The PDK used here is ASAP7 with modified .lib files: the timing, capacitance and power values were changed, while the .lef, .gds and wire RC files are unchanged. All results below are for the modified .lib, and differ from what the original PDK gives.

### config.mk
export PLATFORM = asap7
export DESIGN_NAME = board_scanner_flat
export DESIGN_NICKNAME = d
export VERILOG_FILES = /design/src/rtl/board_scanner_if.sv /design/src/rtl/board_scanner.sv /design/src/flat_wrapper.sv
export SDC_FILE = /design/constraint.sdc
export NUM_CORES = 1
export LEC_CHECK = 0
export BUFFER_PORTS_ARGS = -buffer_cell BUFx2_ASAP7_75t_R
export CAP_MARGIN = 20
export CORE_MARGIN = 0.75
export CORE_UTILIZATION = 62
export CORNER = TC
export CTS_BUF_LIST = BUFx4_ASAP7_75t_R BUFx8_ASAP7_75t_R BUFx16f_ASAP7_75t_R
export CTS_CLUSTER_SIZE = 40
export DETAILED_ROUTE_END_ITERATION = 7
export PLACE_DENSITY = 0.85
export RECOVER_POWER = 50
export SYNTH_ARGS = -nofsm -noshare
export SYNTH_HDL_FRONTEND = slang
export SYNTH_SLANG_ARGS = --single-unit
export TC_NLDM_LIB_FILES = /design/modified/asap7sc7p5t_AO_RVT_TT_nldm_211120.lib /design/modified/asap7sc7p5t_INVBUF_RVT_TT_nldm_220122.lib /design/modified/asap7sc7p5t_OA_RVT_TT_nldm_211120.lib /design/modified/asap7sc7p5t_SIMPLE_RVT_TT_nldm_211120.lib /design/modified/asap7sc7p5t_SEQ_RVT_TT_nldm_220123.lib
### constraint.sdc
# times in ps, capacitances in fF
create_clock -name clock -period 470 [get_ports clock]
set_input_delay 47 -clock clock [delete_from_list [all_inputs] [get_ports clock]]
set_output_delay 47 -clock clock [all_outputs]
set_load 0.5 [all_outputs]
### src/rtl/board_scanner_if.sv
// board_scanner_if: matrix and move-event bundle between the reed-switch scanner and the game logic.
//   enable        scanning runs while high
//   rows_in       row sense lines, active-low
//   col_drive     column drive, active-low one-hot, 8'hFF when idle
//   jogadaFileira row of the last event, 1..8
//   jogadaColuna  column of the last event, 0..7
//   temJogada     one-cycle move pulse
//   db_frame      one-cycle pulse at each frame compare
//   db_estado     current FSM state code
// master: the scanner. slave: the surrounding system.
interface board_scanner_if;
    localparam int unsigned LINES_W = 8;
    localparam int unsigned COORD_W = 4;
    localparam int unsigned STATE_W = 4;

    logic                 enable;
    logic [LINES_W-1:0]   rows_in;
    logic [LINES_W-1:0]   col_drive;
    logic [COORD_W-1:0]   jogadaFileira;
    logic [COORD_W-1:0]   jogadaColuna;
    logic                 temJogada;
    logic                 db_frame;
    logic [STATE_W-1:0]   db_estado;

    modport master (
        input  enable, rows_in,
        output col_drive, jogadaFileira, jogadaColuna, temJogada, db_frame, db_estado
    );

    modport slave (
        output enable, rows_in,
        input  col_drive, jogadaFileira, jogadaColuna, temJogada, db_frame, db_estado
    );
endinterface

### src/rtl/board_scanner.sv
// board_scanner: scans the 8x8 reed-switch matrix column by column, debounces
// over two frames and reports each newly placed piece as one move event.
// Ports:
//   clock  system clock, rising edge
//   reset  synchronous, active-low
//   bus    board_scanner_if.master (enable, rows_in, col_drive, jogada*, db_*)
// Parameter SETTLE (2..15): cycles each column is driven before sampling.
// Optional macro BOARD_INIT_EN: absorb the starting position instead of
// reporting every occupied square after reset.
module board_scanner #(
    parameter int unsigned SETTLE = 4
) (
    input  logic             clock,
    input  logic             reset,
    board_scanner_if.master  bus
);
    localparam int unsigned NSQ    = 64;
    localparam int unsigned COL_W  = 3;
    localparam int unsigned CNT_W  = 4;
    localparam int unsigned IDX_W  = 6;
    localparam int unsigned LINE_W = 8;

    typedef enum logic [3:0] {
        S_IDLE    = 4'd0,
        S_DRIVE   = 4'd1,
        S_NEXT    = 4'd2,
        S_COMPARE = 4'd3,
        S_EMIT    = 4'd4
    } state_t;

    state_t              r_state, w_state_nx;
    logic [NSQ-1:0]      r_cur, r_prev, r_image;
    logic [COL_W-1:0]    r_col, w_col_nx;
    logic [CNT_W-1:0]    r_cnt, w_cnt_nx;
    logic [LINE_W-1:0]   r_col_drive;
    logic [3:0]          r_fileira, r_coluna, r_estado;
    logic                r_tem, r_frame;

    logic [NSQ-1:0]      w_stable_occ, w_stable_emp, w_new, w_new_low;
    logic [IDX_W-1:0]    w_idx;
    logic                w_has_new, w_capture, w_event, w_init_load;

    // Frame debounce: a square is settled only when two consecutive frames agree
    always_comb begin
        w_stable_occ = r_cur & r_prev;
        w_stable_emp = ~r_cur & ~r_prev;
        w_new        = w_stable_occ & ~r_image;
        w_has_new    = |w_new;
        w_new_low    = w_new & (~w_new + 64'd1);
        w_idx        = '0;
        for (int i = NSQ - 1; i >= 0; i--) begin
            if (w_new[i]) w_idx = IDX_W'(i);
        end
    end

`ifdef BOARD_INIT_EN
    logic r_init_done, r_prev_valid;
    // Until the first two-frame compare, the whole stable board is absorbed silently
    assign w_init_load = !r_init_done;
`else
    assign w_init_load = 1'b0;
`endif

    assign w_event = (r_state == S_COMPARE) && w_has_new && !w_init_load;

    // State register
    always_ff @(posedge clock) begin
        if (!reset) r_state <= S_IDLE;
        else        r_state <= w_state_nx;
    end

    // Next-state, column pointer and settle counter
    always_comb begin
        w_state_nx = r_state;
        w_col_nx   = r_col;
        w_cnt_nx   = r_cnt;
        w_capture  = 1'b0;
        case (r_state)
            S_IDLE: begin
                w_col_nx = '0;
                w_cnt_nx = '0;
                if (bus.enable) w_state_nx = S_DRIVE;
            end
            S_DRIVE: begin
                if (!bus.enable) begin
                    w_state_nx = S_IDLE;
                    w_col_nx   = '0;
                    w_cnt_nx   = '0;
                end else begin
                    w_cnt_nx = r_cnt + CNT_W'(1);
                    if (r_cnt == CNT_W'(SETTLE - 1)) begin
                        w_capture  = 1'b1;
                        w_state_nx = S_NEXT;
                    end
                end
            end
            S_NEXT: begin
                w_cnt_nx = '0;
                if (!bus.enable) begin
                    w_state_nx = S_IDLE;
                    w_col_nx   = '0;
                end else if (r_col == COL_W'(7)) begin
                    w_state_nx = S_COMPARE;
                end else begin
                    w_col_nx   = r_col + COL_W'(1);
                    w_state_nx = S_DRIVE;
                end
            end
            S_COMPARE, S_EMIT: begin
                w_col_nx = '0;
                w_cnt_nx = '0;
                if (w_event)          w_state_nx = S_EMIT;
                else if (bus.enable)  w_state_nx = S_DRIVE;
                else                  w_state_nx = S_IDLE;
            end
            default: begin
                w_state_nx = S_IDLE;
                w_col_nx   = '0;
                w_cnt_nx   = '0;
            end
        endcase
    end

    // Datapath and registered outputs; outputs follow the state being entered
    always_ff @(posedge clock) begin
        if (!reset) begin
            r_cur       <= '0;
            r_prev      <= '0;
            r_image     <= '0;
            r_col       <= '0;
            r_cnt       <= '0;
            r_col_drive <= 8'hFF;
            r_fileira   <= '0;
            r_coluna    <= '0;
            r_tem       <= 1'b0;
            r_frame     <= 1'b0;
            r_estado    <= '0;
`ifdef BOARD_INIT_EN
            r_init_done  <= 1'b0;
            r_prev_valid <= 1'b0;
`endif
        end else begin
            r_col <= w_col_nx;
            r_cnt <= w_cnt_nx;
            if (w_capture) r_cur[{r_col, 3'b000} +: LINE_W] <= ~bus.rows_in;
            if (r_state == S_COMPARE) begin
                r_prev <= r_cur;
                if (w_init_load) r_image <= w_stable_occ;
                else             r_image <= (r_image & ~w_stable_emp) | w_new_low;
`ifdef BOARD_INIT_EN
                if (!r_init_done) begin
                    r_init_done  <= r_prev_valid;
                    r_prev_valid <= 1'b1;
                end
`endif
            end
            if (w_event) begin
                r_fileira <= 4'(w_idx[2:0]) + 4'd1;
                r_coluna  <= 4'(w_idx[5:3]);
            end
            r_tem       <= w_event;
            r_frame     <= (w_state_nx == S_COMPARE);
            r_estado    <= w_state_nx;
            r_col_drive <= (w_state_nx == S_DRIVE) ? ~(8'd1 << w_col_nx) : 8'hFF;
        end
    end

    assign bus.col_drive     = r_col_drive;
    assign bus.jogadaFileira = r_fileira;
    assign bus.jogadaColuna  = r_coluna;
    assign bus.temJogada     = r_tem;
    assign bus.db_frame      = r_frame;
    assign bus.db_estado     = r_estado;
endmodule

### src/flat_wrapper.sv
// flat-port wrapper written by rule: the top's interface ports become plain ports
module board_scanner_flat 
#(
    parameter int unsigned SETTLE = 4
)
  (clock, reset, bus_enable, bus_rows_in, bus_col_drive, bus_jogadaFileira, bus_jogadaColuna, bus_temJogada, bus_db_frame, bus_db_estado);
  board_scanner_if bus_i ();
  input  logic clock;
  input  logic reset;
  input wire logic [$bits(bus_i.enable)-1:0] bus_enable;
  input wire logic [$bits(bus_i.rows_in)-1:0] bus_rows_in;
  output wire logic [$bits(bus_i.col_drive)-1:0] bus_col_drive;
  output wire logic [$bits(bus_i.jogadaFileira)-1:0] bus_jogadaFileira;
  output wire logic [$bits(bus_i.jogadaColuna)-1:0] bus_jogadaColuna;
  output wire logic [$bits(bus_i.temJogada)-1:0] bus_temJogada;
  output wire logic [$bits(bus_i.db_frame)-1:0] bus_db_frame;
  output wire logic [$bits(bus_i.db_estado)-1:0] bus_db_estado;
  assign bus_i.enable = bus_enable;
  assign bus_i.rows_in = bus_rows_in;
  assign bus_col_drive = bus_i.col_drive;
  assign bus_jogadaFileira = bus_i.jogadaFileira;
  assign bus_jogadaColuna = bus_i.jogadaColuna;
  assign bus_temJogada = bus_i.temJogada;
  assign bus_db_frame = bus_i.db_frame;
  assign bus_db_estado = bus_i.db_estado;
  board_scanner #(.SETTLE(SETTLE)) u_core (.clock(clock), .reset(reset), .bus(bus_i));
endmodule
### asap7_excerpts/config.mk
# Excerpt of asap7/config.mk
# A value set with ?= is a default, which the design's own settings replace.
export DONT_USE_CELLS          = *x1p*_ASAP7* *xp*_ASAP7*
export DONT_USE_CELLS          += SDF* ICG*
export IO_PLACER_H             ?= M4
export IO_PLACER_V             ?= M5
export PLACE_DENSITY ?= 0.60
export MIN_ROUTING_LAYER       ?= M2
export MIN_CLK_ROUTING_LAYER   ?= M4
export MAX_ROUTING_LAYER       ?= M7
### asap7_excerpts/tech.lef
# Excerpt of asap7/lef/asap7_tech_1x_201209.lef
LAYER M1
  TYPE ROUTING ;
  DIRECTION VERTICAL ;
  PITCH 0.036 ;
  WIDTH 0.018 ;
END M1
LAYER M2
  TYPE ROUTING ;
  DIRECTION HORIZONTAL ;
  WIDTH 0.018 ;
  PITCH 0.045 0.036 ;
END M2
LAYER M3
  TYPE ROUTING ;
  DIRECTION VERTICAL ;
  PITCH 0.036 ;
  WIDTH 0.018 ;
END M3
LAYER M4
  TYPE ROUTING ;
  DIRECTION HORIZONTAL ;
  PITCH 0.048 ;
  WIDTH 0.024 ;
END M4
LAYER M5
  TYPE ROUTING ;
  DIRECTION VERTICAL ;
  PITCH 0.048 ;
  WIDTH 0.024 ;
END M5
LAYER M6
  TYPE ROUTING ;
  DIRECTION HORIZONTAL ;
  PITCH 0.064 ;
  WIDTH 0.032 ;
END M6
LAYER M7
  TYPE ROUTING ;
  DIRECTION VERTICAL ;
  PITCH 0.064 ;
  WIDTH 0.032 ;
  TYPE ROUTING ;
  DIRECTION VERTICAL ;
END M7
# Excerpt of asap7/lef/asap7sc7p5t_28_R_1x_220121a.lef
SITE asap7sc7p5t
  CLASS CORE ;
  SIZE 0.054 BY 0.270 ;
END asap7sc7p5t
### asap7_excerpts/setRC.tcl
# Excerpt of asap7/setRC.tcl
# Resistance in kohm and capacitance in fF, per um of wire. Final timing uses extracted values instead.
set_layer_rc -layer M2 -resistance 4.62311E-02 -capacitance 1.84542E-01
set_layer_rc -layer M3 -resistance 3.63251E-02 -capacitance 1.53955E-01
set_layer_rc -layer M4 -resistance 2.03083E-02 -capacitance 1.89434E-01
set_layer_rc -layer M5 -resistance 1.93005E-02 -capacitance 1.71593E-01
set_layer_rc -layer M6 -resistance 1.18619E-02 -capacitance 1.76146E-01
set_layer_rc -layer M7 -resistance 1.25311E-02 -capacitance 1.47030E-01
set_wire_rc -signal -resistance 3.23151E-02 -capacitance 1.73323E-01
set_wire_rc -clock -resistance 5.13971E-02 -capacitance 1.44549E-01
### asap7_excerpts/modified/cells.lib
/* modified .lib (not the original values) */
/* An excerpt, not the whole library; the values are the modified ones that the flow read. It holds,
   for a selection of cell families, the type with the most total area after synthesis of the first
   run. Some cells of the worst setup path after synthesis of the first run are included. Some of
   that path's arcs have their delay table, with only the index points near the path's slews and
   loads. Further tables are examples, with their first few index points only. All files have the
   units and conditions of the first. Everything else is left out. */
/* /design/modified/asap7sc7p5t_AO_RVT_TT_nldm_211120.lib (modified) */
library (asap7sc7p5t_AO_RVT_TT_nldm_211120) {
  delay_model : table_lookup;
  capacitive_load_unit (1,ff);
  leakage_power_unit : "1pW";
  time_unit : "1ps";
  voltage_unit : "1V";
  nom_voltage : 0.7;
  lu_table_template (delay_template_7x7_x1) {
    variable_1 : input_net_transition;
    variable_2 : total_output_net_capacitance;
  }
  power_lut_template (power_template_7x7_x1) {
    variable_1 : input_transition_time;
    variable_2 : total_output_net_capacitance;
  }
  cell (AO21x1_ASAP7_75t_R) {
    area : 0.08748;
    leakage_power () {
      value : 84.9331;
    }
    pin (Y) {
      direction : output;
      function : "(A1 * A2) + (B)";
      internal_power () {
        related_pin : "B";
        when : "(!A1 * !A2)";
        rise_power (power_template_7x7_x1) {
          index_1 ("5, 10, 20");
          index_2 ("0.72, 1.44");
          values ( \
            "0.0535682, 0.0557168", \
            "0.0513634, 0.0533906", \
            "0.0492031, 0.0509116" \
          );
        }
      }
    }
    pin (A1) {
      direction : input;
      capacitance : 0.467061;
      rise_capacitance : 0.467061;
      fall_capacitance : 0.459882;
    }
    pin (A2) {
      direction : input;
      capacitance : 0.478817;
      rise_capacitance : 0.478817;
      fall_capacitance : 0.478472;
    }
    pin (B) {
      direction : input;
      capacitance : 0.479419;
      rise_capacitance : 0.474188;
      fall_capacitance : 0.479419;
    }
  }
  cell (AO21x2_ASAP7_75t_R) {
    area : 0.10206;
    pin (Y) {
      direction : output;
      function : "(A1 * A2) + (B)";
      timing () {
        related_pin : "A2";
        timing_sense : positive_unate;
        timing_type : combinational;
        cell_fall (delay_template_7x7_x1) {
          index_1 ("10, 20");
          index_2 ("1.44, 2.88, 5.76");
          values ( \
            "15.7225, 17.9095, 21.5326", \
            "17.6416, 19.8209, 23.4231" \
          );
        }
      }
    }
    pin (A1) {
      direction : input;
      capacitance : 0.467325;
      rise_capacitance : 0.467325;
      fall_capacitance : 0.460963;
    }
    pin (A2) {
      direction : input;
      capacitance : 0.480312;
      rise_capacitance : 0.480312;
      fall_capacitance : 0.479974;
    }
    pin (B) {
      direction : input;
      capacitance : 0.480855;
      rise_capacitance : 0.474773;
      fall_capacitance : 0.480855;
    }
  }
}
/* /design/modified/asap7sc7p5t_INVBUF_RVT_TT_nldm_220122.lib (modified) */
library (asap7sc7p5t_INVBUF_RVT_TT_nldm_211120) {
  lu_table_template (delay_template_7x7_x1) {
    variable_1 : input_net_transition;
    variable_2 : total_output_net_capacitance;
  }
  cell (BUFx2_ASAP7_75t_R) {
    area : 0.0729;
    leakage_power () {
      value : 77.7628;
    }
    pin (Y) {
      direction : output;
      function : "A";
      timing () {
        related_pin : "A";
        timing_sense : positive_unate;
        timing_type : combinational;
        cell_rise (delay_template_7x7_x1) {
          index_1 ("5, 10");
          index_2 ("1.44, 2.88, 5.76");
          values ( \
            "18.853, 22.5442, 29.1957", \
            "20.832, 24.4456, 31.219" \
          );
        }
      }
    }
    pin (A) {
      direction : input;
      capacitance : 0.406052;
      rise_capacitance : 0.406052;
      fall_capacitance : 0.406015;
    }
  }
  cell (INVx1_ASAP7_75t_R) {
    area : 0.04374;
    leakage_power () {
      value : 27.1142;
    }
    pin (Y) {
      direction : output;
      function : "!A";
    }
    pin (A) {
      direction : input;
      capacitance : 0.557935;
      rise_capacitance : 0.557935;
      fall_capacitance : 0.557682;
    }
  }
  cell (INVx2_ASAP7_75t_R) {
    area : 0.05832;
    pin (Y) {
      direction : output;
      function : "!A";
      timing () {
        related_pin : "A";
        timing_sense : negative_unate;
        timing_type : combinational;
        cell_fall (delay_template_7x7_x1) {
          index_1 ("10, 20, 40");
          index_2 ("1.44, 2.88");
          values ( \
            "4.67823, 6.2972", \
            "6.14086, 8.30554", \
            "8.06387, 11.0558" \
          );
        }
      }
    }
    pin (A) {
      direction : input;
      capacitance : 1.07353;
      rise_capacitance : 1.07353;
      fall_capacitance : 1.07245;
    }
  }
}
/* /design/modified/asap7sc7p5t_OA_RVT_TT_nldm_211120.lib (modified) */
library (asap7sc7p5t_OA_RVT_TT_nldm_211120) {
  lu_table_template (delay_template_7x7_x1) {
    variable_1 : input_net_transition;
    variable_2 : total_output_net_capacitance;
  }
  power_lut_template (power_template_7x7_x1) {
    variable_1 : input_transition_time;
    variable_2 : total_output_net_capacitance;
  }
  cell (OA211x2_ASAP7_75t_R) {
    area : 0.11664;
    leakage_power () {
      value : 142.601;
    }
    pin (Y) {
      direction : output;
      function : "(A1 * B * C) + (A2 * B * C)";
      internal_power () {
        related_pin : "C";
        when : "(!A1 * A2 * B)";
        rise_power (power_template_7x7_x1) {
          index_1 ("5, 10");
          index_2 ("1.44, 2.88, 5.76");
          values ( \
            "0.125891, 0.130026, 0.13531", \
            "0.124573, 0.128801, 0.134447" \
          );
        }
      }
    }
    pin (A1) {
      direction : input;
      capacitance : 0.512497;
      rise_capacitance : 0.507279;
      fall_capacitance : 0.512497;
    }
    pin (A2) {
      direction : input;
      capacitance : 0.542753;
      rise_capacitance : 0.542484;
      fall_capacitance : 0.542753;
    }
    pin (B) {
      direction : input;
      capacitance : 0.413503;
      rise_capacitance : 0.413503;
      fall_capacitance : 0.406926;
    }
    pin (C) {
      direction : input;
      capacitance : 0.424677;
      rise_capacitance : 0.424677;
      fall_capacitance : 0.415649;
    }
  }
  cell (OA21x2_ASAP7_75t_R) {
    area : 0.10206;
    pin (Y) {
      direction : output;
      function : "(A1 * B) + (A2 * B)";
      timing () {
        related_pin : "A1";
        timing_sense : positive_unate;
        timing_type : combinational;
        cell_fall (delay_template_7x7_x1) {
          index_1 ("5, 10, 20, 40");
          index_2 ("1.44, 2.88");
          values ( \
            "22.189, 25.4314", \
            "23.3586, 26.592", \
            "25.7056, 28.9352", \
            "29.9821, 33.2341" \
          );
        }
      }
    }
    pin (A1) {
      direction : input;
      capacitance : 0.582418;
      rise_capacitance : 0.574502;
      fall_capacitance : 0.582418;
    }
    pin (A2) {
      direction : input;
      capacitance : 0.614136;
      rise_capacitance : 0.61312;
      fall_capacitance : 0.614136;
    }
    pin (B) {
      direction : input;
      capacitance : 0.601287;
      rise_capacitance : 0.601287;
      fall_capacitance : 0.593367;
    }
  }
}
/* /design/modified/asap7sc7p5t_SIMPLE_RVT_TT_nldm_211120.lib (modified) */
library (asap7sc7p5t_SIMPLE_RVT_TT_nldm_211120) {
  lu_table_template (delay_template_7x7_x1) {
    variable_1 : input_net_transition;
    variable_2 : total_output_net_capacitance;
  }
  cell (AND3x1_ASAP7_75t_R) {
    area : 0.08748;
    leakage_power () {
      value : 92.6992;
    }
    pin (Y) {
      direction : output;
      function : "(A * B * C)";
      timing () {
        related_pin : "A";
        timing_sense : positive_unate;
        timing_type : combinational;
        cell_rise (delay_template_7x7_x1) {
          index_1 ("5, 10, 20");
          index_2 ("0.72, 1.44, 2.88");
          values ( \
            "22.1222, 25.9425, 32.4757", \
            "23.431, 27.299, 33.7572", \
            "26.3258, 30.0825, 36.6044" \
          );
        }
      }
    }
    pin (A) {
      direction : input;
      capacitance : 0.501292;
      rise_capacitance : 0.500737;
      fall_capacitance : 0.501292;
    }
    pin (B) {
      direction : input;
      capacitance : 0.470063;
      rise_capacitance : 0.470063;
      fall_capacitance : 0.459936;
    }
    pin (C) {
      direction : input;
      capacitance : 0.469446;
      rise_capacitance : 0.469446;
      fall_capacitance : 0.458385;
    }
  }
  cell (NAND2x1_ASAP7_75t_R) {
    area : 0.08748;
    leakage_power () {
      value : 49.2672;
    }
    pin (Y) {
      direction : output;
      function : "(!A) + (!B)";
      timing () {
        related_pin : "A";
        timing_sense : negative_unate;
        timing_type : combinational;
        cell_rise (delay_template_7x7_x1) {
          index_1 ("5, 10, 20");
          index_2 ("0.72, 1.44, 2.88");
          values ( \
            "6.53757, 8.40502, 12.0474", \
            "7.61827, 9.54702, 13.1772", \
            "9.92294, 11.8153, 15.4905" \
          );
        }
      }
    }
    pin (A) {
      direction : input;
      capacitance : 0.81195;
      rise_capacitance : 0.81195;
      fall_capacitance : 0.782256;
    }
    pin (B) {
      direction : input;
      capacitance : 0.812071;
      rise_capacitance : 0.810851;
      fall_capacitance : 0.812071;
    }
  }
  cell (NOR2x1_ASAP7_75t_R) {
    area : 0.08748;
    leakage_power () {
      value : 56.6233;
    }
    pin (Y) {
      direction : output;
      function : "(!A * !B)";
      timing () {
        related_pin : "A";
        timing_sense : negative_unate;
        timing_type : combinational;
        cell_rise (delay_template_7x7_x1) {
          index_1 ("5, 10");
          index_2 ("0.72, 1.44, 2.88");
          values ( \
            "6.83716, 8.90402, 12.9758", \
            "7.94484, 10.028, 14.1209" \
          );
        }
      }
    }
    pin (A) {
      direction : input;
      capacitance : 1.08147;
      rise_capacitance : 1.04084;
      fall_capacitance : 1.08147;
    }
    pin (B) {
      direction : input;
      capacitance : 1.09855;
      rise_capacitance : 1.09855;
      fall_capacitance : 1.09589;
    }
  }
  cell (OR3x1_ASAP7_75t_R) {
    area : 0.08748;
    leakage_power () {
      value : 50.3811;
    }
    pin (Y) {
      direction : output;
      function : "(A) + (B) + (C)";
    }
    pin (A) {
      direction : input;
      capacitance : 0.449547;
      rise_capacitance : 0.449547;
      fall_capacitance : 0.447953;
    }
    pin (B) {
      direction : input;
      capacitance : 0.420327;
      rise_capacitance : 0.411725;
      fall_capacitance : 0.420327;
    }
    pin (C) {
      direction : input;
      capacitance : 0.420544;
      rise_capacitance : 0.411139;
      fall_capacitance : 0.420544;
    }
  }
  cell (OR4x1_ASAP7_75t_R) {
    area : 0.10206;
    pin (Y) {
      direction : output;
      function : "(A) + (B) + (C) + (D)";
      timing () {
        related_pin : "B";
        timing_sense : positive_unate;
        timing_type : combinational;
        cell_fall (delay_template_7x7_x1) {
          index_1 ("5, 10, 20");
          index_2 ("0.72, 1.44");
          values ( \
            "24.7234, 27.6525", \
            "25.4557, 28.3925", \
            "27.0261, 29.955" \
          );
        }
      }
    }
    pin (A) {
      direction : input;
      capacitance : 0.453093;
      rise_capacitance : 0.453093;
      fall_capacitance : 0.450298;
    }
    pin (B) {
      direction : input;
      capacitance : 0.41941;
      rise_capacitance : 0.411216;
      fall_capacitance : 0.41941;
    }
    pin (C) {
      direction : input;
      capacitance : 0.416311;
      rise_capacitance : 0.408142;
      fall_capacitance : 0.416311;
    }
    pin (D) {
      direction : input;
      capacitance : 0.431096;
      rise_capacitance : 0.421642;
      fall_capacitance : 0.431096;
    }
  }
  cell (TIELOx1_ASAP7_75t_R) {
    area : 0.04374;
    leakage_power () {
      value : 1.45692;
    }
    pin (L) {
      direction : output;
      function : "0";
    }
  }
  cell (XOR2x2_ASAP7_75t_R) {
    area : 0.16038;
    leakage_power () {
      value : 105.29;
    }
    pin (Y) {
      direction : output;
      function : "(A * !B) + (!A * B)";
      timing () {
        related_pin : "A";
        timing_sense : positive_unate;
        timing_type : combinational;
        when : "!B";
        cell_rise (delay_template_7x7_x1) {
          index_1 ("5, 10, 20");
          index_2 ("1.44, 2.88, 5.76");
          values ( \
            "22.8453, 26.7198, 33.36", \
            "24.0417, 27.9135, 34.5536", \
            "26.26, 30.1138, 36.7307" \
          );
        }
      }
    }
    pin (A) {
      direction : input;
      capacitance : 0.828753;
      rise_capacitance : 0.755232;
      fall_capacitance : 0.828753;
    }
    pin (B) {
      direction : input;
      capacitance : 0.874828;
      rise_capacitance : 0.874828;
      fall_capacitance : 0.867903;
    }
  }
}
/* /design/modified/asap7sc7p5t_SEQ_RVT_TT_nldm_220123.lib (modified) */
library (asap7sc7p5t_SEQ_RVT_TT_nldm_220123) {
  lu_table_template (delay_template_7x7) {
    variable_1 : input_net_transition;
    variable_2 : total_output_net_capacitance;
  }
  power_lut_template (passive_power_template_7x1) {
    variable_1 : input_transition_time;
  }
  cell (DFFHQNx1_ASAP7_75t_R) {
    area : 0.2916;
    leakage_power () {
      value : 117.166;
    }
    pin (QN) {
      direction : output;
      function : "IQN";
      timing () {
        related_pin : "CLK";
        timing_sense : non_unate;
        timing_type : rising_edge;
        cell_rise (delay_template_7x7) {
          index_1 ("5, 10, 20");
          index_2 ("0.72, 1.44, 2.88");
          values ( \
            "40.3216, 44.5123, 51.3376", \
            "41.8057, 46.0011, 52.8279", \
            "44.6079, 48.8045, 55.6305" \
          );
        }
      }
    }
    pin (CLK) {
      direction : input;
      capacitance : 0.484231;
      rise_capacitance : 0.483956;
      fall_capacitance : 0.484231;
      internal_power () {
        when : "(!D * !QN)";
        fall_power (passive_power_template_7x1) {
          index_1 ("5, 10");
          values ( \
            "0.321349, 0.319427" \
          );
        }
      }
    }
    pin (D) {
      direction : input;
      capacitance : 0.569998;
      rise_capacitance : 0.569998;
      fall_capacitance : 0.56682;
    }
    ff (IQN,IQNN) {
      clocked_on : "CLK";
      next_state : "!D";
    }
  }
}
Results with the modified .lib:
The excerpt's cells in the synthesized netlist of the first run
{"lib_cell": "DFFHQNx1", "count": 218, "area_um2": 63.569}
{"lib_cell": "AO21x1", "count": 136, "area_um2": 11.897}
{"lib_cell": "OA211x2", "count": 95, "area_um2": 11.081}
{"lib_cell": "NAND2x1", "count": 123, "area_um2": 10.760}
{"lib_cell": "INVx1", "count": 198, "area_um2": 8.661}
{"lib_cell": "OR3x1", "count": 96, "area_um2": 8.398}
{"lib_cell": "OA21x2", "count": 73, "area_um2": 7.450}
{"lib_cell": "AND3x1", "count": 79, "area_um2": 6.911}
{"lib_cell": "BUFx2", "count": 70, "area_um2": 5.103}
{"lib_cell": "NOR2x1", "count": 26, "area_um2": 2.274}
{"lib_cell": "OR4x1", "count": 7, "area_um2": 0.714}
{"lib_cell": "XOR2x2", "count": 2, "area_um2": 0.321}
{"lib_cell": "AO21x2", "count": 2, "area_um2": 0.204}
{"lib_cell": "INVx2", "count": 1, "area_um2": 0.058}
{"lib_cell": "TIELOx1", "count": 1, "area_um2": 0.044}
{"lib_cell": "other types (17)", "count": 196, "area_um2": 21.972}
{"lib_cell": "total", "count": 1323, "area_um2": 159.418}

Cell delays on the worst setup path before layout of the first run
No wires, ideal clock.
{"block": "synth_launch", "kind": "register to register", "launch_clk_at_ps": 0.0}
{"lib_cell": "DFFHQNx1", "pins": "CLK to QN", "edges": "rise to rise", "input_slew_ps": 0.0, "load_cap_fF": 2.58, "arc_delay_ps": 48.4}
{"lib_cell": "INVx2", "pins": "A to Y", "edges": "rise to fall", "input_slew_ps": 29.8, "load_cap_fF": 1.00, "arc_delay_ps": 6.3}
{"lib_cell": "OA33x2", "pins": "B1 to Y", "edges": "fall to fall", "input_slew_ps": 6.6, "load_cap_fF": 1.00, "arc_delay_ps": 33.7}
{"lib_cell": "OA211x2", "pins": "A2 to Y", "edges": "fall to fall", "input_slew_ps": 14.3, "load_cap_fF": 0.54, "arc_delay_ps": 29.5}
{"lib_cell": "OA211x2", "pins": "A2 to Y", "edges": "fall to fall", "input_slew_ps": 11.6, "load_cap_fF": 0.54, "arc_delay_ps": 28.7}
{"lib_cell": "OA211x2", "pins": "A2 to Y", "edges": "fall to fall", "input_slew_ps": 11.6, "load_cap_fF": 0.54, "arc_delay_ps": 28.7}
{"lib_cell": "OA211x2", "pins": "A2 to Y", "edges": "fall to fall", "input_slew_ps": 11.6, "load_cap_fF": 0.61, "arc_delay_ps": 28.9}
{"lib_cell": "OA21x2", "pins": "A2 to Y", "edges": "fall to fall", "input_slew_ps": 11.9, "load_cap_fF": 0.54, "arc_delay_ps": 21.9}
{"lib_cell": "OA211x2", "pins": "A2 to Y", "edges": "fall to fall", "input_slew_ps": 7.8, "load_cap_fF": 0.58, "arc_delay_ps": 27.8}
{"lib_cell": "OA21x2", "pins": "A1 to Y", "edges": "fall to fall", "input_slew_ps": 11.8, "load_cap_fF": 0.51, "arc_delay_ps": 21.7}
{"lib_cell": "OA211x2", "pins": "A1 to Y", "edges": "fall to fall", "input_slew_ps": 7.7, "load_cap_fF": 0.51, "arc_delay_ps": 27.7}
{"lib_cell": "OA211x2", "pins": "A1 to Y", "edges": "fall to fall", "input_slew_ps": 11.5, "load_cap_fF": 0.48, "arc_delay_ps": 28.5}
{"lib_cell": "AO21x2", "pins": "A2 to Y", "edges": "fall to fall", "input_slew_ps": 11.4, "load_cap_fF": 2.87, "arc_delay_ps": 18.2}
{"lib_cell": "OR4x1", "pins": "B to Y", "edges": "fall to fall", "input_slew_ps": 10.2, "load_cap_fF": 1.34, "arc_delay_ps": 28.0}
{"lib_cell": "OA211x2", "pins": "B to Y", "edges": "fall to fall", "input_slew_ps": 13.3, "load_cap_fF": 0.57, "arc_delay_ps": 33.0}
{"block": "synth_path_end", "t_arrival_ps": 411.1, "required_ps": 464.4, "slack_ps": 53.3}

Results with the modified .lib:
==> results of run 1 <==
## worst max-delay path by stage
stage | slack, ps | start | depth (start not counted) | to
floorplan | 53 | u_core.r_image[62] | 14 | u_core.bus.jogadaFileira[2]
global placement | 44 | u_core.r_image[62] | 14 | u_core.bus.jogadaFileira[2]
detailed placement | 42 | u_core.r_prev[62] | 13 | u_core.bus.jogadaFileira[2]
CTS | 34 | u_core.r_prev[62] | 13 | u_core.bus.jogadaFileira[2]
global route | 26 | u_core.r_prev[62] | 13 | u_core.bus.jogadaFileira[2]
finish | 33 | u_core.r_prev[62] | 13 | u_core.bus.jogadaFileira[2]
## registers in the layout, indices dropped and copies added, names as in the netlist
name                      flops
u_core.bus.db_estado          3
u_core.r_prev                64
u_core.bus.jogadaColuna       3
u_core.r_cur                 64
u_core.r_cnt                  4
u_core.bus.col_drive          8
u_core.bus.db_frame           1
u_core.r_image               64
u_core.bus.jogadaFileira      4
u_core.r_col                  3
## placed cells by master, fill, tap and decap left out, types with 42 or more instances in the layout
| master | count |
|---|---|
| AND2x2 | 49 |
| AND3x1 | 79 |
| AO21x1 | 136 |
| AOI21x1 | 63 |
| BUFx2 | 42 |
| DFFHQNx1 | 218 |
| INVx1 | 209 |
| NAND2x1 | 123 |
| OA211x2 | 95 |
| OA21x2 | 73 |
| OR3x1 | 96 |
## kinds of logic after synthesis
logic type	Yosys count	share of synthesized area [%]
AOI/OAI and AO/OA	415	27.7
DFF	218	39.9
buffers and inverters	269	8.67
other	1	0.0274
and+or+nand+nor	418	23.5
xor gates and xnor gates	2	0.201
## final cells by class
cell class,instances,area (um^2)
fill,1284,86.0
multi-input combinational,835,82.0
sequential,218,63.6
inverter,199,8.73
clock buffer,35,5.76
timing repair buffer,50,3.88
tap,118,3.44
clock inverter,22,1.21
tie,2,0.0875
## power by group through the flow
stage | clock network, mW | registers (mW) | logic (mW)
3_3_place_gp | 0 | 0.319 | 0.0168
3_5_place_dp | 0 | 0.319 | 0.0167
2_1_floorplan | 0 | 0.319 | 0.0113
5_1_grt | 0.361 | 0.309 | 0.0185
6_report | 0.340 | 0.309 | 0.0177
4_1_cts | 0.341 | 0.309 | 0.0175
## worst max-delay path: stages (launching register included)
cell and delay, ps:
DFFHQNx1 56, OA33x2 41, OA211x2 31, OA211x2 29, OA211x2 29, OA211x2 29, OA21x2 22, OA211x2 28
OA21x2 23, OA211x2 29, OA211x2 29, AO21x2 19, OR4x1 29, OA211x2 33
## through the flow
step | setup WS [ps] | area [um^2]
after global routing | 26.3 | 169
after floorplan | 53.3 | 159
final | 32.7 | 169
after CTS | 33.8 | 169
after detailed placement | 41.5 | 161
after global placement | 44.1 | 161
## metal layers
layer / wire [um] / vias to the layer above / global-route usage [%]
M1: - / 4594 / -
M2: 1190 / 6343 / 31.2
M3: 1590 / 762 / 25.9
M4: 354 / 96 / 2.11
M5: 87 / 0 / 2.71
M6: 0 / 0 / 0
M7: 0 / - / 0
==> results.sh, run 1 <==
export IMPL_dp_cells=1413
export IMPL_ctsHoldBuffers=9
export IMPL_synth_cell_types=32
export IMPL_p_sw_share_pct=32.9
export IMPL_yosys_warnings=1
export IMPL_cts_setup_buffers=0
export IMPL_h_tree_depth=2
export IMPL_power_mw=0.667
export IMPL_numCtsBuffers=34
export IMPL_drt_iter0_markers=350
export IMPL_p_sw_mw=0.219
export IMPL_ios=33
export IMPL_fin_nets=1351
export IMPL_slew_headroom_pct=33.9
export IMPL_die_area_um2=307
export IMPL_worstHoldPathCells=5
export IMPL_cts_tree="built"
export IMPL_cts_root_buf="BUFx4"
export IMPL_r2r_end="u_core.bus.jogadaFileira[2]"
export IMPL_reg2reg_depth=13
export IMPL_p_leak_nw=115
export IMPL_drive_gt1_share_pct=24.0
export IMPL_fin_crit_sh_pct=93.0
export IMPL_cellPowerDensity_mw_per_mm2=3960
export IMPL_yosys_area_top_type="DFFHQNx1"
export IMPL_synth_area_leaders="DFFHQNx1 40%, AO21x1 7.5%, OA211x2 7.0%, NAND2x1 6.7%, INVx1 5.4%"
export IMPL_antennaDiodeCount=0
export IMPL_synth_most_common_cell="DFFHQNx1"
export IMPL_instances_no_fill=1479
export IMPL_yosys_most_used_dff="DFFHQNx1"
export IMPL_worstReg2RegStart="u_core.r_prev[62]"
export IMPL_routedWlPerCell_um=2.18
export IMPL_core_area_um2=255
export IMPL_post_cts_resized=0
export IMPL_cp_max_fo=5
export IMPL_synth_top_area_share_pct=39.9
export IMPL_grt_pass1_wl_mm=5.10
export IMPL_port_buffers=30
export IMPL_drt_pass1_iter_count=4
export IMPL_slew_viol_final=0
export IMPL_netlist_instances=1323
export IMPL_hpwl_mm=2.21
export IMPL_hp_class="primary input to register"
export IMPL_synthTopCellsByCount="218 x DFFHQNx1, 198 x INVx1, 136 x AO21x1, 123 x NAND2x1, 96 x OR3x1"
export IMPL_clk_path_buf_depth=3
export IMPL_worstSetupStartpointType="register"
export IMPL_path_clk_slew_ps=16
export IMPL_ys_ff_latch=218
export IMPL_overflow=0
export IMPL_pwr_share_clk_pct=51.0
export IMPL_whs_ps=5.19
export IMPL_rsz0062_at_grt="no"
export IMPL_irDropWorstVdd_mv=2.20
export IMPL_wl_mm=3.23
export IMPL_ant_nets=0
export IMPL_die_h_um=17.5
export IMPL_die_width_um=17.5
export IMPL_worstHoldEndpoint="u_core.r_col[1]"
export IMPL_grt_pass1_vias=10300
export IMPL_grt_total_usage_pct=12.7
export IMPL_fin_crit_ps=437
export IMPL_fmax_mhz=2290
export IMPL_async_reset_ff_share_pct=0
export IMPL_r2r_slack_ps=33
export IMPL_syn_area_um2=159
export IMPL_drc=0
export IMPL_hold_violations=0
export IMPL_viasPerCell=7.97
export IMPL_final_util_pct=66.2
export IMPL_syn_area_per_cell_um2=0.120
export IMPL_maxCapViolCount=0
export IMPL_hold_start="bus_enable"
export IMPL_tightest_slew_ps=211
export IMPL_worstPathArrival_ps=529
export IMPL_start_util_pct=62.6
export IMPL_path_class="register to register"
export IMPL_num_rows=59
export IMPL_cp_end_kind="register"
export IMPL_vias=11800
export IMPL_internal_power_mw=0.448
export IMPL_cp_data_required_time_ps=562
export IMPL_clkLatencyLatePin_ps=101
export IMPL_syn_to_final_growth_pct=5.80
export IMPL_yosysSeqAreaShare_pct=39.9
export IMPL_cts_sinks=218
export IMPL_setup_viol=0
export IMPL_p_seq_share_pct=46.3
export IMPL_grt_max_degree=78
export IMPL_pwr_share_comb_pct=2.6
export IMPL_finalSetupTns_ps=0
export IMPL_clock_skew_ps=6.94
export IMPL_place_gp_congestion=0.582
export IMPL_status="finished, final reports clean"
No activity file was read; power rests on OpenSTA's default activity.
==> run 2, diff against run 1 <==
--- a/config.mk
+++ b/config.mk
@@ -7,6 +7,7 @@
 export LEC_CHECK = 0
 export BUFFER_PORTS_ARGS = -buffer_cell BUFx2_ASAP7_75t_R
 export CAP_MARGIN = 20
+export CORE_ASPECT_RATIO = 1.75
 export CORE_MARGIN = 0.75
 export CORE_UTILIZATION = 62
 export CORNER = TC
Results with the modified .lib:
==> run 2 against run 1 <==
Against the previous run:
- hold slack improved by 1.7 ps
- clock-buffer cell count decreased by 4
- core utilization increased by 0.45 points
- register-to-register slack got worse by 4 ps
- clock skew increased by 0.46 ps
- die area increased by 0.61%
- maximum frequency decreased by 1.0%
- largest cell class unchanged
- routed wire length increased by 3.4%
- sequential share of layout area decreased by 0.27 points
- sequential power about the same
==> results.sh, run 2 (synthesis results as in run 1) <==
export IMPL_status="finished, final reports clean"
export IMPL_grt_pass1_vias=10800
export IMPL_viasPerCell=7.79
export IMPL_num_rows=78
export IMPL_die_width_um=13.6
export IMPL_crit_path_start="u_core.r_image[62]"
export IMPL_fin_nets=1355
export IMPL_cp_max_fo=4
export IMPL_cpMostUsedCell="OA211x2"
export IMPL_ant_nets=0
export IMPL_drc=0
export IMPL_drt_iter0_markers=302
export IMPL_routedWlPerCell_um=2.20
export IMPL_drt_m2_wl_mm=1.07
export IMPL_dr_wl_m4_um=297
export IMPL_cts_setup_buffers=0
export IMPL_whs_ps=6.86
export IMPL_cts_root_buf="BUFx4"
export IMPL_clock_skew_ps=7.40
export IMPL_cts_tree="built"
export IMPL_place_gp_congestion=0.604
export IMPL_worstSetupStartpointType="register"
export IMPL_tightest_slew_ps=302
export IMPL_crit_chain="INVx2 -> OA33x2 -> OA211x2 -> OA211x2 -> OA211x2 -> OA211x2 -> OA21x2 -> OA211x2 -> OA21x2 -> OA211x2 -> OA211x2 -> AO21x2 -> OR4x1 -> OA211x2"
export IMPL_hold_violations=0
export IMPL_final_util_pct=66.7
export IMPL_dp_cells=1450
export IMPL_instances_no_fill=1519
export IMPL_post_cts_resized=0
export IMPL_regArea_um2=63.6
export IMPL_drive_gt1_share_pct=23.8
export IMPL_rsz0062_at_grt="no"
export IMPL_multiInputGateArea_um2=82.0
export IMPL_hold_start="bus_rows_in[3]"
export IMPL_numCtsBuffers=30
export IMPL_critPathSlowestCell="DFFHQNx1"
export IMPL_reg2reg_depth=14
export IMPL_start_util_pct=62.6
export IMPL_cts_sinks=218
export IMPL_r2r_slack_ps=28
export IMPL_irDropWorstVdd_mv=1.38
export IMPL_r2r_end="u_core.bus.jogadaFileira[2]"
export IMPL_path_clk_slew_ps=16
export IMPL_antennaDiodeCount=0
export IMPL_top_regs="u_core.r_cur: 64 flops, u_core.r_image: 64 flops, u_core.r_prev: 64 flops"
export IMPL_hpwl_mm=2.35
export IMPL_final_cell_mix="218 x DFFHQNx1, 213 x INVx1, 136 x AO21x1"
export IMPL_grt_max_degree=124
export IMPL_fin_crit_sh_pct=94.0
export IMPL_maxCapViolCount=0
export IMPL_final_common_cell="DFFHQNx1"
export IMPL_syn_to_final_growth_pct=6.57
export IMPL_slew_headroom_pct=5.63
export IMPL_worstReg2RegStart="u_core.r_image[62]"
export IMPL_grt_total_usage_pct=13.2
export IMPL_slowest_delay_ps=54
export IMPL_die_area_um2=309
export IMPL_path_class="register to register"
export IMPL_core_area_um2=255
export IMPL_clkLatencyLatePin_ps=108
export IMPL_power_mw=0.641
export IMPL_p_leak_nw=115
export IMPL_fmax_mhz=2260
export IMPL_cp_data_required_time_ps=568
export IMPL_overflow=0
export IMPL_worstPathArrival_ps=540
export IMPL_cp_end_kind="register"
export IMPL_m3_length_mm=1.85
export IMPL_slew_viol_final=0
export IMPL_h_tree_depth=1
export IMPL_fin_crit_ps=442
export IMPL_vias=11800
export IMPL_worstHoldEndpoint="u_core.r_cur[19]"
export IMPL_setup_viol=0
export IMPL_drt_pass1_iter_count=4
export IMPL_clk_path_buf_depth=3
export IMPL_hp_class="primary input to register"
export IMPL_finalSetupTns_ps=0
export IMPL_port_buffers=30
export IMPL_wl_mm=3.34
export IMPL_ios=33
export IMPL_die_h_um=22.7
export IMPL_fillers=1393
export IMPL_worstHoldPathCells=4
export IMPL_cellPowerDensity_mw_per_mm2=3770
export IMPL_grt_pass1_wl_mm=5.23
[run 2: cell count changes in the layout (fill, tap and decap cells not counted), sizes merged]
cell / change
INV: -2
BUF: +4
[run 2: metal layers]
layer | vias up | track usage (%) | share of wire [%]
M7 | - | 0.0914 | 0.18
M4 | 101 | 1.89 | 8.9
M5 | 8 | 3.47 | 3.2
M6 | 6 | 0 | 0.060
M2 | 6389 | 26.7 | 32
M3 | 730 | 31.2 | 55
M1 | 4600 | - | -
[run 2: report_power, final]
| group | internal [mW] | leakage [nW] | switching (mW) |
|---|---|---|---|
| Clock | 0.123 | 4.35 | 0.190 |
| Combinational | 0.00352 | 86.8 | 0.0155 |
| Sequential | 0.308 | 24.3 | 0.000309 |
| Total | 0.435 | 115 | 0.206 |
[run 2: stage by stage]
stage / worst slack (ps) / instance area (um^2)
after floorplan: 53.3 / 159
after global placement: 39.5 / 162
after detailed placement: 37.9 / 163
final: 28.2 / 170
after CTS: 30.7 / 170
after global routing: 22.3 / 170
[run 2: worst max-delay path, delay by kind of cell, from the launching register on]
kind	cells	cell delay, ps
AO/OA/AOI/OAI	12	341
flip-flops	1	54
AND/OR/NAND/NOR	1	29
buffers and inverters	1	7
[run 2: repair_timing]
| action | in CTS | in global routing |
|---|---|---|
| hold endpoints to repair | 47 | 10 |
| endpoints found under the setup margin | 0 | 0 |
| hold buffers | 12 | 6 |
[run 2: layout make-up]
cell class                 instances  area share, %
multi-input combinational        835           48.3
sequential                       218           37.4
inverter                         199           5.14
clock buffer                      31           3.06
timing repair buffer              58           2.83
tap                              156           2.68
clock inverter                    20          0.558
tie                                2         0.0515
[run 2: worst max-delay path by stage]
stage / to / depth (start not counted) / slack [ps]
after floorplan: u_core.bus.jogadaFileira[2] / 14 / 53
after global placement: u_core.bus.jogadaFileira[2] / 14 / 39
after detailed placement: u_core.bus.jogadaFileira[2] / 14 / 38
after CTS: u_core.bus.jogadaFileira[2] / 14 / 31
after global routing: u_core.bus.jogadaFileira[2] / 14 / 22
final: u_core.bus.jogadaFileira[2] / 14 / 28
==> run 3, diff against run 2 <==
--- a/config.mk
+++ b/config.mk
@@ -14,6 +14,7 @@
 export CTS_BUF_LIST = BUFx4_ASAP7_75t_R BUFx8_ASAP7_75t_R BUFx16f_ASAP7_75t_R
 export CTS_CLUSTER_SIZE = 40
 export DETAILED_ROUTE_END_ITERATION = 7
+export GPL_TIMING_DRIVEN = 0
 export PLACE_DENSITY = 0.85
 export RECOVER_POWER = 50
 export SYNTH_ARGS = -nofsm -noshare
Results with the modified .lib:
==> run 3 against run 2 <==
Against the previous run:
- register-to-register slack lost 9.6 ps
- global-route usage grew 2.3 points
- first-iteration DRC count down 4.6%
- maximum frequency fell by 2.1%
- clock-buffer cell count unchanged
- die area did not move
- final cell count rose by 4.1%
==> results.sh, run 3 (synthesis results as in run 1) <==
export IMPL_viasPerCell=7.96
export IMPL_wl_mm=3.95
export IMPL_hold_violations=0
export IMPL_tightest_slew_ps=92.1
export IMPL_cp_max_fo=6
export IMPL_fin_nets=1419
export IMPL_cts_sinks=218
export IMPL_ant_nets=0
export IMPL_place_gp_congestion=0.668
export IMPL_final_util_pct=68.3
export IMPL_cts_root_buf="BUFx4"
export IMPL_path_buf_inv=0
export IMPL_status="finished, final reports clean"
export IMPL_ios=33
export IMPL_cp_data_required_time_ps=564
export IMPL_rsz0062_at_grt="no"
export IMPL_syn_to_final_growth_pct=9.08
export IMPL_die_width_um=13.6
export IMPL_finalSetupTns_ps=0
export IMPL_drt_pass1_iter_count=4
export IMPL_regArea_um2=63.6
export IMPL_numCtsBuffers=30
export IMPL_start_util_pct=62.6
export IMPL_final_cell_mix="218 x DFFHQNx1, 210 x INVx1, 136 x AO21x1"
export IMPL_crit_chain="OR3x1 -> AND2x2 -> AND3x1 -> AND3x1 -> AND3x1 -> AND2x2 -> AND3x1 -> AND5x1 -> AND2x2 -> AND5x1 -> OA21x2"
export IMPL_grt_max_degree=15
export IMPL_h_tree_depth=1
export IMPL_overflow=0
export IMPL_clock_skew_ps=6.87
export IMPL_clk_path_buf_depth=3
export IMPL_final_common_cell="DFFHQNx1"
export IMPL_routedWlPerCell_um=2.50
export IMPL_slowest_delay_ps=57
export IMPL_fin_crit_sh_pct=96.0
export IMPL_die_area_um2=309
export IMPL_dr_wl_m4_um=423
export IMPL_fmax_mhz=2220
export IMPL_port_buffers=29
export IMPL_cp_end_kind="register"
export IMPL_worstSetupStartpointType="register"
export IMPL_grt_pass1_wl_mm=5.90
export IMPL_hpwl_mm=2.87
export IMPL_cts_tree="built"
export IMPL_path_delay_family="simple AND/OR/NAND/NOR gates"
export IMPL_cpMostUsedCell="AND3x1"
export IMPL_setup_viol=0
export IMPL_drive_gt1_share_pct=27.4
export IMPL_grt_pass1_vias=11400
export IMPL_drt_m2_wl_mm=1.18
export IMPL_maxCapViolCount=0
export IMPL_hp_class="primary input to register"
export IMPL_post_cts_resized=0
export IMPL_core_area_um2=255
export IMPL_irDropWorstVdd_mv=1.50
export IMPL_num_rows=78
export IMPL_worstPathArrival_ps=546
export IMPL_grt_total_usage_pct=15.5
export IMPL_drt_iter0_markers=288
export IMPL_power_mw=0.651
export IMPL_slew_headroom_pct=71.2
export IMPL_fin_crit_ps=451
export IMPL_slew_viol_final=0
export IMPL_cts_setup_buffers=0
export IMPL_vias=12600
export IMPL_clkLatencyLatePin_ps=109
export IMPL_fin_ws_ps=18.6
export IMPL_cellPowerDensity_mw_per_mm2=3740
export IMPL_drc=0
export IMPL_dp_slack_ps=30.1
export IMPL_p_leak_nw=119
export IMPL_r2r_slack_ps=19
export IMPL_top_layer_used="M6"
export IMPL_m3_length_mm=2.11
export IMPL_path_clk_slew_ps=17
export IMPL_critPathSlowestCell="DFFHQNx1"
export IMPL_antennaDiodeCount=0
export IMPL_path_class="register to register"
export IMPL_multiInputGateArea_um2=82.0
export IMPL_fillers=1392
export IMPL_die_h_um=22.7
export IMPL_top_regs="u_core.r_cur: 64 flops, u_core.r_image: 64 flops, u_core.r_prev: 64 flops"
[run 3: cell count changes in the layout (fill, tap and decap cells not counted), sizes merged]
cell,before,now
BUF,89,153
INV,219,217
[run 3: path summary, 6_finish.rpt]
kind | from | cells past startpoint | to
setup / recovery | u_core.r_cur[23] | 11 | u_core.r_image[61]
hold / removal | bus_rows_in[6] | 4 | u_core.r_cur[62]
setup reg to reg | u_core.r_cur[23] | 11 | u_core.r_image[61]
hold reg to reg | u_core.r_cur[7] | 1 | u_core.r_prev[7]
[run 3: per-layer routing]
metal  GRT usage [%]  vias to the layer above
M1                 -                     4726
M2              31.2                     6775
M3              35.4                      946
M4              1.93                      139
M5              6.21                        2
M6                 0                        0
M7                 0                        -
[run 3: timing repair]
action,4_1_cts,5_1_grt
setup endpoints to repair,0,0
endpoints found under the hold margin,34,4
hold buffers,19,4
[run 3: per-stage QoR]
stage,cell area (um^2),hold slack (ps),instances
after floorplan,159,41.9,1324
after global placement,166,42.7,1509
after detailed placement,166,44.3,1509
after CTS,174,0.0940,1577
after global routing,174,0.195,1581
final,174,2.31,1581
[run 3: power breakdown]
part	switching (mW)	total, mW	internal (mW)
combinational	0.0186	0.0230	0.00429
clock	0.197	0.319	0.122
sequential	0.000217	0.308	0.308
[run 3: worst reg2reg max path, stage by stage, from the launching register on]
cell and delay, ps:
DFFHQNx1 57, OR3x1 19, AND2x2 23, AND3x1 27, AND3x1 45, AND3x1 47
AND2x2 34, AND3x1 37, AND5x1 53, AND2x2 30, AND5x1 43, OA21x2 21
[run 3: cell type report]
type                    instances  area share (%)
clock inverters                18           0.511
tie cells                       2          0.0503
clock buffers                  31            2.99
multi-input cells             835            47.1
plain buffers                  70            2.93
well taps                     156            2.62
flip-flops and latches        218            36.6
repair buffers                 52            2.18
inverters                     199            5.01
